--- config.mk ---
export PLATFORM = ihp-sg13g2
export DESIGN_NAME = uart_fifo_loopback
export DESIGN_NICKNAME = d
export VERILOG_FILES = /design/src/rtl/uart_lb_pkg.sv /design/src/rtl/uart_sync_fifo.sv /design/src/rtl/uart_fifo_loopback.sv
export SDC_FILE = /design/constraint.sdc
export NUM_CORES = 1
export LEC_CHECK = 0
export BUFFER_PORTS_ARGS = -buffer_cell sg13g2_buf_2
export CORE_MARGIN = 20
export CORE_UTILIZATION = 50
export DETAILED_ROUTE_END_ITERATION = 8
export PLACE_DENSITY = 0.72
export SLEW_MARGIN = 25
export SYNTH_ARGS = -nofsm -noshare
export SYNTH_HDL_FRONTEND = slang
export SYNTH_SLANG_ARGS = --single-unit
--- constraint.sdc ---
create_clock -name clk -period 1.7 [get_ports clk]
set_clock_uncertainty 0.2 [all_clocks]
set_input_delay 0.17 -clock clk [delete_from_list [all_inputs] [get_ports clk]]
set_output_delay 0.17 -clock clk [all_outputs]
set_load 0.005 [all_outputs]
--- src/rtl/uart_lb_pkg.sv ---
// -----------------------------------------------------------------------------
// uart_lb_pkg
// Shared types and constants for the buffered UART loopback engine.
//   rx_state_t  : receive-handshake FSM states
//   tx_state_t  : transmit-handshake FSM states
//   DROP_CNT_W  : width of the saturating dropped-byte counter
//   addr_width(): FIFO address width for a given (power-of-two) depth
// -----------------------------------------------------------------------------
package uart_lb_pkg;

    typedef enum logic [0:0] {
        RX_IDLE = 1'b0,
        RX_CLR  = 1'b1
    } rx_state_t;

    typedef enum logic [1:0] {
        TX_IDLE      = 2'd0,
        TX_START     = 2'd1,
        TX_WAIT_BUSY = 2'd2,
        TX_WAIT_DONE = 2'd3
    } tx_state_t;

    localparam int DROP_CNT_W = 8;

    // Address width of a FIFO of 'depth' entries; never less than one bit.
    function automatic int addr_width(input int depth);
        return (depth > 1) ? $clog2(depth) : 1;
    endfunction

endpackage

--- src/rtl/uart_sync_fifo.sv ---
// -----------------------------------------------------------------------------
// uart_sync_fifo
// Single-clock FIFO holding received characters until the transmitter is free.
// Pointers carry one extra wrap bit; full/empty come from comparing them.
// The head entry is read asynchronously so the consumer can register it in
// the same cycle it pops.
//
// Ports:
//   clk    in   system clock
//   rst_n  in   synchronous active-low reset (empties the FIFO)
//   push   in   write din (accepted if not full, or full with a pop)
//   pop    in   remove head entry (ignored when empty)
//   din    in   DATA_W  write data
//   dout   out  DATA_W  head entry
//   full   out  FIFO holds DEPTH entries
//   empty  out  FIFO holds no entries
//   level  out  ADDR_W+1  current occupancy, 0..DEPTH (registered)
// -----------------------------------------------------------------------------
module uart_sync_fifo
    import uart_lb_pkg::*;
#(
    parameter int DATA_W = 8,
    parameter int DEPTH  = 16
) (
    input  logic                          clk,
    input  logic                          rst_n,
    input  logic                          push,
    input  logic                          pop,
    input  logic [DATA_W-1:0]             din,
    output logic [DATA_W-1:0]             dout,
    output logic                          full,
    output logic                          empty,
    output logic [addr_width(DEPTH):0]    level
);

    localparam int ADDR_W = addr_width(DEPTH);

    logic [DATA_W-1:0] mem [DEPTH];
    logic [ADDR_W:0]   wr_ptr_reg;
    logic [ADDR_W:0]   rd_ptr_reg;
    logic [ADDR_W:0]   level_reg;
    logic              do_push;
    logic              do_pop;

    assign empty = (wr_ptr_reg == rd_ptr_reg);
    assign full  = (wr_ptr_reg[ADDR_W] != rd_ptr_reg[ADDR_W]) &&
                   (wr_ptr_reg[ADDR_W-1:0] == rd_ptr_reg[ADDR_W-1:0]);

    // A push into a full FIFO is still taken when the head leaves this cycle:
    // the freed slot is the very one being written.
    assign do_pop  = pop && !empty;
    assign do_push = push && (!full || do_pop);

    assign dout  = mem[rd_ptr_reg[ADDR_W-1:0]];
    assign level = level_reg;

    // Storage has no reset so it can map onto plain RAM.
    always_ff @(posedge clk) begin
        if (do_push) begin
            mem[wr_ptr_reg[ADDR_W-1:0]] <= din;
        end
    end

    always_ff @(posedge clk) begin
        if (!rst_n) begin
            wr_ptr_reg <= '0;
            rd_ptr_reg <= '0;
            level_reg  <= '0;
        end else begin
            if (do_push) begin
                wr_ptr_reg <= wr_ptr_reg + (ADDR_W+1)'(1);
            end
            if (do_pop) begin
                rd_ptr_reg <= rd_ptr_reg + (ADDR_W+1)'(1);
            end
            case ({do_push, do_pop})
                2'b10:   level_reg <= level_reg + (ADDR_W+1)'(1);
                2'b01:   level_reg <= level_reg - (ADDR_W+1)'(1);
                default: level_reg <= level_reg;
            endcase
        end
    end

endmodule

--- src/rtl/uart_fifo_loopback.sv ---
// -----------------------------------------------------------------------------
// uart_fifo_loopback
// Buffered echo path between the UART receiver (rdy / rdy_clr / data) and the
// UART transmitter (start / busy). Received characters are queued in a FIFO so
// bursts arriving while the transmitter is busy are not lost until the FIFO
// fills; further characters are dropped and (optionally) counted.
//
// Build option:
//   UART_LB_STATS_EN  defined   -> overflow flag and drop counter are built
//                     undefined -> overflow and drop_count are constant 0
//
// Ports:
//   clk         in   system clock
//   rst_n       in   synchronous active-low reset
//   enable      in   1 = echo, 0 = acknowledge and discard received bytes
//   rx_rdy      in   receiver holds a valid byte (level)
//   rx_data     in   DATA_W received byte
//   rx_rdy_clr  out  clear request back to the receiver
//   tx_busy     in   transmitter busy
//   tx_start    out  one-cycle start pulse
//   tx_data     out  DATA_W byte being transmitted
//   fifo_level  out  $clog2(DEPTH)+1 FIFO occupancy
//   overflow    out  sticky, set on first dropped byte
//   drop_count  out  8 saturating count of dropped bytes
// -----------------------------------------------------------------------------
module uart_fifo_loopback
    import uart_lb_pkg::*;
#(
    parameter int DATA_W       = 8,
    parameter int DEPTH        = 16,
    parameter int BUSY_TIMEOUT = 4096
) (
    input  logic                     clk,
    input  logic                     rst_n,
    input  logic                     enable,
    input  logic                     rx_rdy,
    input  logic [DATA_W-1:0]        rx_data,
    output logic                     rx_rdy_clr,
    input  logic                     tx_busy,
    output logic                     tx_start,
    output logic [DATA_W-1:0]        tx_data,
    output logic [$clog2(DEPTH):0]   fifo_level,
    output logic                     overflow,
    output logic [DROP_CNT_W-1:0]    drop_count
);

    // The timer counts cycles since tx_start; the start cycle itself is 1.
    localparam int             TIMER_W   = $clog2(BUSY_TIMEOUT + 1);
    localparam logic [TIMER_W-1:0] TIMER_MAX = TIMER_W'(BUSY_TIMEOUT - 1);

    rx_state_t            rx_state_reg;
    tx_state_t            tx_state_reg;
    logic                 rx_rdy_clr_reg;
    logic                 tx_start_reg;
    logic [DATA_W-1:0]    tx_data_reg;
    logic [TIMER_W-1:0]   timer_reg;

    logic                 rx_capture;
    logic                 fifo_push;
    logic                 fifo_pop;
    logic                 fifo_full;
    logic                 fifo_empty;
    logic [DATA_W-1:0]    fifo_dout;

    // A byte is captured exactly once: only in RX_IDLE, which is left at once.
    assign rx_capture = (rx_state_reg == RX_IDLE) && rx_rdy;
    assign fifo_push  = rx_capture && enable;
    assign fifo_pop   = (tx_state_reg == TX_IDLE) && !fifo_empty;

    uart_sync_fifo #(
        .DATA_W (DATA_W),
        .DEPTH  (DEPTH)
    ) u_fifo (
        .clk   (clk),
        .rst_n (rst_n),
        .push  (fifo_push),
        .pop   (fifo_pop),
        .din   (rx_data),
        .dout  (fifo_dout),
        .full  (fifo_full),
        .empty (fifo_empty),
        .level (fifo_level)
    );

    // ------------------------------------------------------------------
    // Receive handshake: capture, then hold rdy_clr until rdy drops.
    // ------------------------------------------------------------------
    always_ff @(posedge clk) begin
        if (!rst_n) begin
            rx_state_reg   <= RX_IDLE;
            rx_rdy_clr_reg <= 1'b0;
        end else begin
            case (rx_state_reg)
                RX_IDLE: begin
                    if (rx_rdy) begin
                        rx_state_reg   <= RX_CLR;
                        rx_rdy_clr_reg <= 1'b1;
                    end
                end
                RX_CLR: begin
                    if (!rx_rdy) begin
                        rx_state_reg   <= RX_IDLE;
                        rx_rdy_clr_reg <= 1'b0;
                    end
                end
                default: begin
                    rx_state_reg   <= RX_IDLE;
                    rx_rdy_clr_reg <= 1'b0;
                end
            endcase
        end
    end

    // ------------------------------------------------------------------
    // Transmit handshake. tx_data is loaded on pop and held until the next
    // pop, so it stays stable for the whole transmission.
    // ------------------------------------------------------------------
    always_ff @(posedge clk) begin
        if (!rst_n) begin
            tx_state_reg <= TX_IDLE;
            tx_start_reg <= 1'b0;
            tx_data_reg  <= '0;
            timer_reg    <= '0;
        end else begin
            tx_start_reg <= 1'b0;
            case (tx_state_reg)
                TX_IDLE: begin
                    if (!fifo_empty) begin
                        tx_data_reg  <= fifo_dout;
                        tx_start_reg <= 1'b1;
                        tx_state_reg <= TX_START;
                    end
                end
                TX_START: begin
                    timer_reg    <= TIMER_W'(1);
                    tx_state_reg <= TX_WAIT_BUSY;
                end
                TX_WAIT_BUSY: begin
                    if (tx_busy) begin
                        tx_state_reg <= TX_WAIT_DONE;
                    end else if (timer_reg >= TIMER_MAX) begin
                        // Transmitter never acknowledged; treat byte as sent.
                        tx_state_reg <= TX_IDLE;
                    end else begin
                        timer_reg <= timer_reg + TIMER_W'(1);
                    end
                end
                TX_WAIT_DONE: begin
                    if (!tx_busy) begin
                        tx_state_reg <= TX_IDLE;
                    end
                end
                default: begin
                    tx_state_reg <= TX_IDLE;
                end
            endcase
        end
    end

    assign rx_rdy_clr = rx_rdy_clr_reg;
    assign tx_start   = tx_start_reg;
    assign tx_data    = tx_data_reg;

    // ------------------------------------------------------------------
    // Drop statistics. A drop is an enabled capture the FIFO cannot take.
    // ------------------------------------------------------------------
`ifdef UART_LB_STATS_EN
    logic                  push_drop;
    logic                  overflow_reg;
    logic [DROP_CNT_W-1:0] drop_cnt_reg;

    assign push_drop = fifo_push && fifo_full && !fifo_pop;

    always_ff @(posedge clk) begin
        if (!rst_n) begin
            overflow_reg <= 1'b0;
            drop_cnt_reg <= '0;
        end else if (push_drop) begin
            overflow_reg <= 1'b1;
            if (drop_cnt_reg != {DROP_CNT_W{1'b1}}) begin
                drop_cnt_reg <= drop_cnt_reg + DROP_CNT_W'(1);
            end
        end
    end

    assign overflow   = overflow_reg;
    assign drop_count = drop_cnt_reg;
`else
    assign overflow   = 1'b0;
    assign drop_count = '0;
`endif

endmodule

--- ihp-sg13g2_excerpts/config.mk ---
# From ihp-sg13g2/config.mk (excerpt)
# A value set with ?= is a default, which the design's own settings replace.
export DONT_USE_CELLS += \
sg13g2_lgcp_1 \
sg13g2_sighold \
sg13g2_slgcp_1 \
sg13g2_dfrbp_2
export IO_PLACER_V ?= Metal2
export IO_PLACER_H ?= Metal3
export CORE_MARGIN ?= 17.5
export PLACE_DENSITY ?= 0.65
export MIN_ROUTING_LAYER    ?= Metal2
export MAX_ROUTING_LAYER    ?= Metal5
--- ihp-sg13g2_excerpts/tech.lef ---
# From ihp-sg13g2/lef/sg13g2_tech.lef (excerpt)
LAYER Metal2
  TYPE ROUTING ;
  DIRECTION VERTICAL ;
  PITCH 0.48 ;
  WIDTH 0.20 ;
END Metal2
LAYER Metal3
  TYPE ROUTING ;
  DIRECTION HORIZONTAL ;
  PITCH 0.42 ;
  WIDTH 0.20 ;
END Metal3
LAYER Metal4
  TYPE ROUTING ;
  DIRECTION VERTICAL ;
  PITCH 0.48 ;
  WIDTH 0.20 ;
END Metal4
LAYER Metal5
  TYPE ROUTING ;
  DIRECTION HORIZONTAL ;
  PITCH 0.42 ;
  WIDTH 0.20 ;
END Metal5
# From ihp-sg13g2/lef/sg13g2_stdcell.lef (excerpt)
SITE CoreSite
  CLASS CORE ;
  SIZE 0.48 BY 3.78 ;
END CoreSite
--- ihp-sg13g2_excerpts/setRC.tcl ---
# From ihp-sg13g2/setRC.tcl (excerpt)
# Resistance in kohm and capacitance in pF, per um of wire. Final timing uses extracted values instead.
set_layer_rc -layer Metal2 -resistance 2.53519E-03 -capacitance 1.69121E-04
set_layer_rc -layer Metal3 -resistance 1.54329E-03 -capacitance 1.82832E-04
set_layer_rc -layer Metal4 -resistance 6.31424E-04 -capacitance 1.66454E-04
set_layer_rc -layer Metal5 -resistance 6.84051E-04 -capacitance 8.57431E-05
set_wire_rc -signal -resistance 2.07259E-03 -capacitance 1.73072E-04
set_wire_rc -clock -resistance 2.48603E-03 -capacitance 1.44812E-04
--- ihp-sg13g2_excerpts/cells.lib ---
/* An excerpt, not the whole library; the values are those that the flow read. Cells: for some kinds
   of gate, the type with the most instances after synthesis of run 1. Some cells of the worst setup
   path after synthesis of run 1 are included. Delay tables are given for some arcs of that path.
   Everything else is left out. */
/* ihp-sg13g2/lib/sg13g2_stdcell_typ_1p20V_25C.lib */
library (sg13g2_stdcell_typ_1p20V_25C) {
  delay_model : table_lookup;
  capacitive_load_unit (1,pf);
  leakage_power_unit : "1pW";
  time_unit : "1ns";
  voltage_unit : "1V";
  input_threshold_pct_fall : 50;
  input_threshold_pct_rise : 50;
  nom_temperature : 25;
  nom_voltage : 1.2;
  output_threshold_pct_fall : 50;
  output_threshold_pct_rise : 50;
  slew_lower_threshold_pct_fall : 20;
  slew_lower_threshold_pct_rise : 20;
  slew_upper_threshold_pct_fall : 80;
  slew_upper_threshold_pct_rise : 80;
  operating_conditions (sg13g2_stdcell_typ_1p20V_25C) {
    process : 1;
    temperature : 25;
    voltage : 1.2;
  }
  lu_table_template (TIMING_DELAY_7x7ds1) {
    variable_1 : input_net_transition;
    variable_2 : total_output_net_capacitance;
  }
  cell (sg13g2_and4_1) {
    area : 14.5152;
    pin (X) {
      direction : "output";
      function : "(A*B*C*D)";
      timing () {
        related_pin : "D";
        timing_sense : positive_unate;
        timing_type : combinational;
        cell_fall (TIMING_DELAY_7x7ds1) {
          index_1 ("0.0186, 0.0966, 0.174, 0.3294, 0.6408, 1.263, 2.5074");
          index_2 ("0.001, 0.0234, 0.039, 0.0648, 0.108, 0.18, 0.3");
          values ( \
            "0.0755129, 0.13527, 0.170896, 0.228749, 0.324749, 0.484264, 0.749383", \
            "0.115428, 0.175677, 0.211323, 0.269148, 0.365199, 0.524604, 0.789879", \
            "0.143619, 0.205319, 0.240922, 0.298877, 0.395013, 0.554577, 0.819589", \
            "0.18553, 0.250019, 0.285686, 0.343525, 0.439692, 0.599178, 0.864291", \
            "0.244135, 0.315382, 0.351497, 0.409359, 0.505356, 0.665009, 0.930255", \
            "0.317265, 0.400167, 0.437747, 0.496164, 0.591087, 0.750849, 1.01511", \
            "0.404781, 0.506436, 0.547566, 0.608232, 0.703554, 0.862439, 1.1274" \
          );
        }
      }
    }
    pin (A) {
      direction : "input";
      capacitance : 0.00236977;
    }
    pin (B) {
      direction : "input";
      capacitance : 0.00249579;
    }
    pin (C) {
      direction : "input";
      capacitance : 0.00249119;
    }
    pin (D) {
      direction : "input";
      capacitance : 0.00249915;
    }
  }
  cell (sg13g2_buf_1) {
    area : 7.2576;
    cell_leakage_power : 110.317;
    pin (X) {
      direction : "output";
      function : "A";
    }
    pin (A) {
      direction : "input";
      capacitance : 0.00226339;
    }
  }
  cell (sg13g2_buf_8) {
    area : 23.5872;
    pin (X) {
      direction : "output";
      function : "A";
      timing () {
        related_pin : "A";
        timing_sense : positive_unate;
        timing_type : combinational;
        cell_fall (TIMING_DELAY_7x7ds1) {
          index_1 ("0.0186, 0.0966, 0.174, 0.3294, 0.6408, 1.263, 2.5074");
          index_2 ("0.001, 0.1872, 0.312, 0.5184, 0.864, 1.44, 2.4");
          values ( \
            "0.0630408, 0.128584, 0.164302, 0.222447, 0.319423, 0.480942, 0.749679", \
            "0.100198, 0.166951, 0.202729, 0.260967, 0.357986, 0.519298, 0.787991", \
            "0.124937, 0.193854, 0.229647, 0.287936, 0.384826, 0.546217, 0.814808", \
            "0.160674, 0.234479, 0.270332, 0.328381, 0.425315, 0.58644, 0.855168", \
            "0.209615, 0.292884, 0.329405, 0.386781, 0.483137, 0.643491, 0.912004", \
            "0.270826, 0.368124, 0.405768, 0.465241, 0.5607, 0.720198, 0.98756", \
            "0.347584, 0.465706, 0.509064, 0.569767, 0.666411, 0.82741, 1.09411" \
          );
        }
      }
    }
    pin (A) {
      direction : "input";
      capacitance : 0.00856578;
    }
  }
  cell (sg13g2_dfrbpq_1) {
    area : 48.9888;
    cell_leakage_power : 510.516;
    pin (Q) {
      direction : "output";
      function : "IQ";
      timing () {
        related_pin : "CLK";
        timing_sense : non_unate;
        timing_type : rising_edge;
        cell_fall (TIMING_DELAY_7x7ds1) {
          index_1 ("0.0186, 0.0966, 0.174, 0.3294, 0.6408, 1.263, 2.5074");
          index_2 ("0.001, 0.0234, 0.039, 0.0648, 0.108, 0.18, 0.3");
          values ( \
            "0.154285, 0.209118, 0.243731, 0.300859, 0.396453, 0.555453, 0.820278", \
            "0.191894, 0.246853, 0.281603, 0.338701, 0.434144, 0.593605, 0.857955", \
            "0.217177, 0.272107, 0.306819, 0.363899, 0.459339, 0.618299, 0.883161", \
            "0.253708, 0.308658, 0.343414, 0.400468, 0.495945, 0.654813, 0.919667", \
            "0.304544, 0.359502, 0.394272, 0.451322, 0.546755, 0.705678, 0.97054", \
            "0.373717, 0.428682, 0.463415, 0.520528, 0.615938, 0.774976, 1.03977", \
            "0.460282, 0.51517, 0.549932, 0.607023, 0.702482, 0.861511, 1.12629" \
          );
        }
      }
    }
    pin (CLK) {
      direction : "input";
      capacitance : 0.00276968;
    }
    pin (D) {
      direction : "input";
      capacitance : 0.00141962;
    }
    pin (RESET_B) {
      direction : "input";
      capacitance : 0.00508666;
    }
    ff (IQ,IQN) {
      clear : "RESET_B'";
      clocked_on : "CLK";
      next_state : "D";
    }
  }
  cell (sg13g2_mux2_1) {
    area : 18.144;
    cell_leakage_power : 246.339;
    pin (X) {
      direction : "output";
      function : "(!S*A0)+(S*A1)";
    }
    pin (A0) {
      direction : "input";
      capacitance : 0.00278055;
    }
    pin (A1) {
      direction : "input";
      capacitance : 0.00288461;
    }
    pin (S) {
      direction : "input";
      capacitance : 0.00505031;
    }
  }
  cell (sg13g2_nand2_1) {
    area : 7.2576;
    cell_leakage_power : 81.2456;
    pin (Y) {
      direction : "output";
      function : "!(A*B)";
    }
    pin (A) {
      direction : "input";
      capacitance : 0.00288593;
    }
    pin (B) {
      direction : "input";
      capacitance : 0.00297812;
    }
  }
}
# Word-level counts from Yosys, hierarchy flattened
# Memories as Yosys holds them, arrays and structs flattened. A register that Yosys moved wholly into a read port is not among the register bits.
# Index checks and enable logic that the tools add are counted.
# W data, S select, Z words.
totals:
  register_bits: 33
  mem_bits_rw: 128
  output_inout_bits: 24
  word_cells: 66
  mem_count: 1
mem_list:
  columns: ["name", "depth", "width", "rd", "rd_ports_with_merged_regs", "write_ports", "line", "rtl"]
  rows:
  - ["u_fifo.mem", 16, 8, 1, 1, 1, "uart_sync_fifo.sv:38", "logic [DATA_W-1:0] mem [DEPTH];"]
op_classes:
  n_addsub: 5
  magnitude_cmp: 1
  n_eq_ne: 15
  mux: 16
  bitwise_logic: 2
  n_reduce_logical: 18
ops:
  columns: ["cell", "n"]
  rows:
  - ["$mux W13", 2]
  - ["$pmux W13 S2", 1]
  - ["$add A5 B1 Y5 const B", 3]
  - ["$add A13 B1 Y13 const B", 1]
  - ["$ge A13 B12 Y1 const B", 1]
  - ["$ne A2 B2 Y1 const B", 6]
  - ["$pmux W5 S2", 1]
  - ["$mux W2", 4]
  - ["$pmux W2 S4", 1]
  - ["$eq A2 B2 Y1 const B", 3]
  - ["$logic_and A1 B1 Y1", 6]
  - ["$mux W1", 6]
  - ["$reduce_and A2 Y1", 3]
  - ["$reduce_and A3 Y1", 2]
  - ["$eq A5 B5 Y1", 1]
  - ["$sub A5 B1 Y5 const B", 1]
  - ["$eq A2 B1 Y1 const B", 2]
  - ["$eq A4 B4 Y1", 1]
  - ["$reduce_bool A2 Y1", 2]
  - ["$logic_not A1 Y1", 3]
  - ["$ne A3 B3 Y1 const B", 1]
  - ["$logic_not A2 Y1", 1]
  - ["$not A1 Y1", 2]
  - ["$pmux W1 S2", 1]
  - ["other kinds (2)", 2]

# Logic depth before layout (Yosys ltp)
# Gate-level depths: netlist of run 1.
logic_depth:
  ltp_word: 8
  ltp_mapped: 9
  mapped_depth_nobuf: 5

# Modules after synthesis
# A second synthesis of run 1 with hierarchy kept.
unflattened:
  hier_cells: 638
  area_unflattened_um2: 15353.3
modules_own_cells:
  columns: ["mod", "instances", "cells_per_inst", "area_each_um2", "seq_area_each_um2"]
  rows:
  - ["uart_sync_fifo", 1, 484, 12911.2, 7201.4]
  - ["uart_fifo_loopback", 1, 154, 2442.1, 1273.7]

# Worst setup path before layout of run 1
# Ideal clock, no wire load.
synth_path:
  path_kind: "register -> register"
  startpoint: "register u_fifo.wr_ptr_reg[0]"
  endpoint: "memory u_fifo.mem[1][0]"
  setup_ps: 122
  arrival_ps: 1153
  required_time_ps: 1378
  path_slack_ps: 224
  stages_incl_launch_ff: 10
  n_path_buf: 4
  period_less_slack_ps: 1476
  path_cell_list: "dfrbpq_1 -> buf_8 -> xnor2_1 -> and4_1 -> buf_8 -> a21o_1 -> buf_8 -> nor4_2 -> buf_8 -> mux2_1"
synth_via:
  elab_chain_cells: 8
synth_rtl:
  columns: ["item", "line", "rtl"]
  rows:
  - ["start, declared", "uart_sync_fifo.sv:39", "logic [ADDR_W:0] wr_ptr_reg;"]
  - ["start signal, assigned", "uart_sync_fifo.sv:71", "wr_ptr_reg <= wr_ptr_reg + (ADDR_W+1)'(1);"]
  - ["$eq A5 B5 Y1", "uart_sync_fifo.sv:45", "assign empty = (wr_ptr_reg == rd_ptr_reg);"]
  - ["$logic_not A1 Y1", "uart_sync_fifo.sv:51, uart_fifo_loopback.sv:68", null]
  - ["$logic_and A1 B1 Y1", "uart_fifo_loopback.sv:68", "assign fifo_pop = (tx_state_reg == TX_IDLE) && !fifo_empty;"]
  - ["$logic_and A1 B1 Y1", "uart_sync_fifo.sv:51", "assign do_pop = pop && !empty;"]
  - ["$logic_or A1 B1 Y1", "uart_sync_fifo.sv:52", "assign do_push = push && (!full || do_pop);"]
  - ["$logic_and A1 B1 Y1", "uart_sync_fifo.sv:52", null]
  - ["$mux W1", "uart_sync_fifo.sv:59", "if (do_push) begin"]
  - ["$mux W1 (not written as such)", "uart_sync_fifo.sv:60", "mem[wr_ptr_reg[ADDR_W-1:0]] <= din;"]
  - ["end, declared", "uart_sync_fifo.sv:38", null]
# Parallel ways exist; a longest one is shown, timed or not.

# Final worst setup path of run 1
layout_path:
  startpoint: "register u_fifo.wr_ptr_reg[0]"
  endpoint: "memory u_fifo.mem[11][7]"
# Same word-level chain as after synthesis.

# Cells and area after synthesis of run 1, for the excerpt's cell types
synth_cells_by_type:
  columns: ["lib_cell", "n", "total_area_um2"]
  rows:
  - ["dfrbpq_1", 169, 8279.1]
  - ["mux2_1", 140, 2540.2]
  - ["buf_1", 40, 290.3]
  - ["nand2_1", 31, 225.0]
  - ["buf_8", 9, 212.3]
  - ["and4_1", 5, 72.6]
  - ["other types (29)", 260, 3548.4]
  - ["total", 654, 15167.8]

# Slew, load and delay along the worst setup path after synthesis of run 1
# Ideal clock, no wire load.
synth_path_start:
  path_kind: "register -> register"
  launch_clock_arrival_ns: 0.0000
synth_path_arcs:
  columns: ["lib_cell", "arc", "edge_in_out", "in_slew_ns", "fanout", "output_load_pF", "arc_delay_ns"]
  rows:
  - ["dfrbpq_1", "CLK->Q", "rise->fall", 0.0000, 1, 0.0084, 0.1635]
  - ["buf_8", "A->X", "fall->fall", 0.0358, 8, 0.0339, 0.0828]
  - ["xnor2_1", "B->Y", "fall->fall", 0.0287, 2, 0.0053, 0.0938]
  - ["and4_1", "D->X", "fall->fall", 0.0537, 1, 0.0084, 0.1134]
  - ["buf_8", "A->X", "fall->fall", 0.0404, 9, 0.0291, 0.0833]
  - ["a21o_1", "A1->X", "fall->fall", 0.0271, 1, 0.0084, 0.1164]
  - ["buf_8", "A->X", "fall->fall", 0.0435, 7, 0.0363, 0.0874]
  - ["nor4_2", "C->Y", "fall->rise", 0.0298, 1, 0.0087, 0.1412]
  - ["buf_8", "A->X", "rise->rise", 0.1387, 8, 0.0408, 0.1231]
  - ["mux2_1", "S->X", "rise->fall", 0.0387, 1, 0.0014, 0.1485]
synth_capture:
  arrival_ns: 1.1534
  required_time_ns: 1.3777
  path_slack_ns: 0.2243

==> reports/metrics.csv, run 1 <==
metric,value,unit
outcome,finished with violations,
fin_util,0.622,
num_tap_cells,0,
dominantRegCellSynth,sg13g2_dfrbpq_1,
place_area,16500,µm²
core_region,29600,µm²
cp-startpoint,u_fifo.wr_ptr_reg[0]$_SDFFE_PN0P_,
finalPower,11.8,mW
wirelength,26100,µm
power_frac_comb,0.140,
timing.final.hold_violations,0,
cts.path.max_buffers,3,
synth.cells.most_frequent,"169 x sg13g2_dfrbpq_1, 140 x sg13g2_mux2_1, 40 x sg13g2_buf_1, 32 x sg13g2_mux4_1, 31 x sg13g2_nand2_1",
synth.area.top_cells,"sg13g2_dfrbpq_1 55%, sg13g2_mux2_1 17%, sg13g2_mux4_1 8.0%, sg13g2_buf_1 1.9%, sg13g2_buf_4 1.7%",
slew_violations,0,
dp.cells,859,
placementRows,45,
power.sequential.fraction,0.512,
cts-root-buf,sg13g2_buf_8,
synth_top_cell_area_share,0.546,
rsz_0062_raised_after_global_routing,yes,
route.antenna.remaining_nets,0,
post_detailed_route_wirelength_per_cell,27.9,µm
path_max_fanout,8,
max_freq,0.619,GHz
floorplan.die_area,45900,µm²
area.growth.synth_to_final,21.1,%
critical_path_capture_point_type,flip-flop,
synth-seq-area-share,0.546,
wl_metal4,550,µm
antenna_violations_before_repair,0,
cts_made_buffers,49,
drt_drc_violations_left,0,
netlist_area_before_placement,15200,µm²
synthMostInstantiatedCell,sg13g2_dfrbpq_1,
metal2_length,14300,µm
die_width,214,µm
setup_violations,0,
dr.first_iter.drc_count,276,
post-route-period-util,0.951,
ir_worst_vdd,10.7,mV
setup.worst_path.start_class,flip-flop,
post-route-cell-area,18400,µm²
htree_num_levels,5,
violations,fanout limit,
largest_reg_flops,128,
start_util,0.513,
worst_pin_slew,0.468,ns
first_pass_iters,4,
synth_top_cell_by_area,sg13g2_dfrbpq_1,
grt_util_all_layers,0.0770,
worst_path_max_delay_cell,sg13g2_dfrbpq_1,
p_clk_frac,0.349,
dr_wl_metal3,11200,µm
grt_pass1_vias,5757,
total_leakage_power,824,nW
hpwl_after_detailed_placement,19000,µm
crit_required,1.75,ns
switching_share,0.186,
stdcell_count,934,
hold_path.startpoint,enable,
final_layout_size_suffix_gt1_frac,0.118,
fin_worst_hold_slack,0.0950,ns
path_cells,buf_1 -> inv_1 -> nor3_1 -> o21ai_1 -> buf_1 -> nor2_1 -> buf_4 -> mux2_1,
synthCells,654,
critPathArrivalTime,1.66,ns
synth.ff_latch_count,169,
grt_start_max_net_pins,17,
timing.max_cap.violations,0,
netSwitchingPower,2.19,mW
synth_area_per_cell,23.2,µm²
grt_pass1_wl,40300,µm
drt-vias-per-instance,5.85,
gp_congestion,0.470,
slew_headroom,0.813,
power-per-cell-area,642,nW/µm²
cts_sinks,169,
boundaryPins,37,
synth.lib_cells_used.distinct,35,
pins_over_their_fanout_limit,1,
timing.setup.critical_path_class,reg -> reg,
p_int,9.60,mW
final_net_count,940,
whs_path_depth,5,
overflow,0,
synth_warnings,1,
max_stage_delay,0.19,ns
cts.clk_slew.worst_paths,0.03,ns
clock_latency_late_sink,0.37,ns
cts_tree,done,
r2r.worst_path.cells,8,
min_path_type,in -> reg,
post-route-min-period,1.62,ns
diodes,0,
vias,5466,
floorplan.die.height,214,µm
worst_r2r_startpoint,u_fifo.wr_ptr_reg[0]$_SDFFE_PN0P_,
path_common_cell,sg13g2_buf_1,
placement.io_buffers,27,
## worst paths after layout
kind | endpoint | slack, ns
min reg2reg | timer_reg[12]$_SDFFE_PN0P_ | 0.1
min | u_fifo.wr_ptr_reg[1]$_SDFFE_PN0P_ | 0.1
max reg2reg | u_fifo.mem[11][7]$_DFFE_PP_ | 0.08
max | u_fifo.mem[11][7]$_DFFE_PP_ | 0.08
## metal layers
metal / vias up / track usage / part of all wire
Metal1: 2867 / - / -
Metal2: 2498 / 0.196 / 0.55
Metal3: 101 / 0.120 / 0.43
Metal4: 0 / 0.000487 / 0.021
Metal5: - / 0 / 0
## worst max-delay path, delay by kind of cell (launching register included)
family | cells | cell delay [ns]
multiplexers | 1 | 0.19
flip-flops | 1 | 0.19
buffers and inverters | 4 | 0.57
AO/OA/AOI/OAI | 1 | 0.16
AND/OR/NAND/NOR | 2 | 0.19
## cells by family after synthesis
| logic type | Yosys count | synth area share |
|---|---|---|
| flops | 169 | 0.546 |
| buf+inv | 89 | 0.0597 |
| other cells | 2 | 0.000957 |
| simple gates | 146 | 0.0892 |
| mux | 172 | 0.248 |
| compound gates | 60 | 0.0411 |
| xor+xnor | 16 | 0.0153 |
## cell usage in the layout, fill, tap and decap left out, types with 23 or more instances in the layout
master           instances
sg13g2_a21oi_1          23
sg13g2_buf_8            37
sg13g2_buf_2            35
sg13g2_mux2_1          140
sg13g2_nor2_1           28
sg13g2_buf_1            57
sg13g2_mux4_1           32
sg13g2_inv_1            25
sg13g2_dfrbpq_1        169
sg13g2_nand2_1          31
sg13g2_tiehi           169
## metrics by stage
stage	setup TNS, ns	setup slack (ns)
3_5_place_dp	-0.253	-0.0691
6_report	0	0.0841
4_1_cts	0	0.0220
2_1_floorplan	0	0.224
5_1_grt	-0.414	-0.0488
3_3_place_gp	-0.179	-0.0580
## what timing repair did
action,4_1_cts,5_1_grt
endpoints found under the hold margin,99,0
pin swaps,0,4
hold buffers,13,0
gates resized for setup,3,14
setup endpoints to repair,8,99
setup buffers,0,4
## power groups by stage
stage	sequential (mW)	clock (mW)	combinational, mW
after floorplan	6.02	0	1.29
after global placement	6.07	0	1.59
after detailed placement	6.08	0	1.62
after CTS	6.04	4.16	1.64
after global routing	6.07	4.32	1.78
final	6.03	4.11	1.65
## final cells by class
| class | count | area (µm²) |
|---|---|---|
| Clock buffer | 49 | 1500 |
| Tie cell | 178 | 1290 |
| Fill cell | 1413 | 11200 |
| Sequential cell | 169 | 8280 |
| Inverter | 16 | 87.1 |
| Multi-Input combinational cell | 394 | 5980 |
| Timing Repair Buffer | 119 | 1180 |
| Clock inverter | 9 | 49.0 |
Power figures use the tool's default switching activity.
==> run 2, diff against run 1 <==
CTS_BUF_LIST = sg13g2_buf_4   (was not set)
==> run 2 against run 1 <==
The flow still finishes with violations (fanout limit). Fmax down 0.68%. Clock-buffer cell count did not move. Setup slack worse by 0.011 ns. Design area is 4.3% lower. Final cell count is the same. Die area unchanged. Register-to-register slack barely moved. Core utilization fell by 2.7 points.
==> reports/metrics.csv, run 2 (same netlist as run 1, synthesis figures left out) <==
metric,value,unit,change
outcome,finished with violations,,unchanged
violations,fanout limit,,unchanged
slew_violations,0,,unchanged
first_pass_iters,4,,unchanged
ir_worst_vdd,9.15,mV,was 10.7 mV
placement.io_buffers,27,,unchanged
post-route-min-period,1.63,ns,was 1.62 ns
antenna_violations_before_repair,0,,unchanged
rsz_0062_raised_after_global_routing,yes,,unchanged
setup.reg_to_reg.worst_slack,0.07,ns,was 0.08 ns
drt_drc_violations_left,0,,unchanged
diodes,0,,unchanged
route.antenna.remaining_nets,0,,unchanged
grt_start_max_net_pins,17,,unchanged
hold-path-endpoint,u_fifo.wr_ptr_reg[1]$_SDFFE_PN0P_,,unchanged
timing.setup.critical_path_class,reg -> reg,,unchanged
grt_pass1_vias,5747,,was 5757
drt-vias-per-instance,5.79,,was 5.85
area.growth.synth_to_final,15.9,%,was 21.1%
hold_path.startpoint,enable,,unchanged
cts_sinks,169,,unchanged
overflow,0,,unchanged
min_path_type,in -> reg,,unchanged
hpwl_after_detailed_placement,19000,µm,unchanged
start_util,0.513,,unchanged
grt_util_all_layers,0.0763,,was 0.0770
cts.path.max_buffers,3,,unchanged
power-per-cell-area,553,nW/µm²,was 642 nW/µm²
critical_path_capture_point_type,flip-flop,,unchanged
switching_share,0.194,,was 0.186
cts-root-buf,sg13g2_buf_4,,was sg13g2_buf_8
cts_tree,done,,unchanged
timing.final.hold_violations,0,,unchanged
total_leakage_power,847,nW,was 824 nW
clock_latency_late_sink,0.40,ns,was 0.37 ns
vias,5411,,was 5466
worst_case_setup_margin_in_the_final_layout,0.0731,ns,was 0.0841 ns
post-route-cell-area,17600,µm²,was 18400 µm²
worst_r2r_startpoint,u_fifo.wr_ptr_reg[0]$_SDFFE_PN0P_,,unchanged
nFillCells,1462,,was 1413
num_tap_cells,0,,unchanged
netSwitchingPower,1.88,mW,was 2.19 mW
path_max_fanout,8,,unchanged
dr.first_iter.drc_count,246,,was 276
timing.rr.end,u_fifo.mem[11][1]$_DFFE_PP_,,was u_fifo.mem[11][7]$_DFFE_PP_
post_detailed_route_wirelength_per_cell,27.7,µm,was 27.9 µm
pins_over_their_fanout_limit,1,,unchanged
dp.cells,859,,unchanged
p_clk_frac,0.213,,was 0.349
wirelength,25900,µm,was 26100 µm
cts_made_buffers,49,,unchanged
core_region,29600,µm²,unchanged
gp_congestion,0.470,,unchanged
whs_path_depth,5,,unchanged
floorplan.die_area,45900,µm²,unchanged
crit_required,1.77,ns,was 1.75 ns
post-route-period-util,0.957,,was 0.951
htree_num_levels,5,,unchanged
stdcell_count,934,,unchanged
final_net_count,940,,unchanged
final_layout_size_suffix_gt1_frac,0.120,,was 0.118
max_freq,0.615,GHz,was 0.619 GHz
setup.worst_path.start_class,flip-flop,,unchanged
die_width,214,µm,unchanged
r2r.worst_path.cells,8,,unchanged
cts.clk_slew.worst_paths,0.04,ns,was 0.03 ns
placementRows,45,,unchanged
timing.max_cap.violations,0,,unchanged
boundaryPins,37,,unchanged
place_worst_setup_slack,-0.0691,ns,unchanged
slew_headroom,0.807,,was 0.813
layout.cells.most_common_list,"169 x sg13g2_dfrbpq_1, 169 x sg13g2_tiehi, 140 x sg13g2_mux2_1, 61 x sg13g2_buf_4, 56 x sg13g2_buf_1",,"was 169 x sg13g2_dfrbpq_1, 169 x sg13g2_tiehi, 140 x sg13g2_mux2_1, 57 x sg13g2_buf_1, 37 x sg13g2_buf_8"
grt_pass1_wl,40100,µm,was 40300 µm
largest_reg_flops,128,,unchanged
power_frac_comb,0.169,,was 0.140
setup_violations,0,,unchanged
fin_util,0.595,,was 0.622
floorplan.die.height,214,µm,unchanged
place_area,16500,µm²,unchanged
p_int,7.85,mW,was 9.60 mW
worst_pin_slew,0.484,ns,was 0.468 ns
critPathArrivalTime,1.70,ns,was 1.66 ns
power.sequential.fraction,0.618,,was 0.512
run 2: layer usage:
metal | routed length [µm] | GRT usage
Metal3 | 11100 | 0.120
Metal2 | 14400 | 0.193
Metal4 | 379 | 0.000487
Metal5 | 0 | 0
run 2: how the worst max path moves through the flow:
stage          slack [ns]                              start                     endpoint
3_3_place_gp        -0.06  u_fifo.rd_ptr_reg[0]$_SDFFE_PN0P_      tx_data[2]$_SDFFE_PN0P_
2_1_floorplan        0.22  u_fifo.wr_ptr_reg[0]$_SDFFE_PN0P_   u_fifo.mem[1][0]$_DFFE_PP_
6_report             0.07  u_fifo.wr_ptr_reg[0]$_SDFFE_PN0P_  u_fifo.mem[11][1]$_DFFE_PP_
5_1_grt             -0.06  u_fifo.wr_ptr_reg[0]$_SDFFE_PN0P_  u_fifo.mem[11][1]$_DFFE_PP_
3_5_place_dp        -0.07  u_fifo.rd_ptr_reg[0]$_SDFFE_PN0P_      tx_data[2]$_SDFFE_PN0P_
4_1_cts             0.008  u_fifo.rd_ptr_reg[1]$_SDFFE_PN0P_   u_fifo.mem[4][2]$_DFFE_PP_
run 2: what timing repair did:
| action | CTS | global route |
|---|---|---|
| setup buffers | 0 | 4 |
| endpoints found under the setup margin | 12 | 109 |
| hold endpoints to repair | 112 | 0 |
| gates resized for setup | 3 | 16 |
| cloned | 0 | 0 |
| hold buffers | 13 | 0 |
| pin swaps | 0 | 4 |
run 2: metrics by stage:
step	setup TNS, ns	power [mW]	hold slack, ns
floorplan	0	7.31	0.0565
global placement	-0.179	7.66	0.0851
detailed placement	-0.253	7.70	0.0949
CTS	0	9.74	0.0457
global route	-0.879	10.1	0.0584
finish	0	9.73	0.0660
run 2: layout make-up:
class | instances | area [µm²] | area share
Clock buffer | 49 | 711 | 0.0405
Clock inverter | 9 | 49.0 | 0.00279
Timing Repair Buffer | 119 | 1180 | 0.0672
Sequential cell | 169 | 8280 | 0.471
Multi-Input combinational cell | 394 | 5980 | 0.340
Tie cell | 178 | 1290 | 0.0735
Inverter | 16 | 87.1 | 0.00495
run 2: critical path, cell delays in order (launching register included):
cell and delay (ns):
sg13g2_dfrbpq_1 0.20, sg13g2_buf_1 0.17, sg13g2_inv_1 0.13, sg13g2_nor3_1 0.13, sg13g2_o21ai_1 0.15, sg13g2_buf_1 0.11
sg13g2_nor2_1 0.07, sg13g2_buf_4 0.16, sg13g2_mux2_1 0.18
run 2: power groups by stage:
stage / Combinational (mW) / Clock, mW / Sequential [mW]
5_1_grt: 1.78 / 2.26 / 6.04
6_report: 1.65 / 2.07 / 6.01
2_1_floorplan: 1.29 / 0 / 6.02
4_1_cts: 1.64 / 2.09 / 6.02
3_5_place_dp: 1.62 / 0 / 6.08
3_3_place_gp: 1.59 / 0 / 6.07
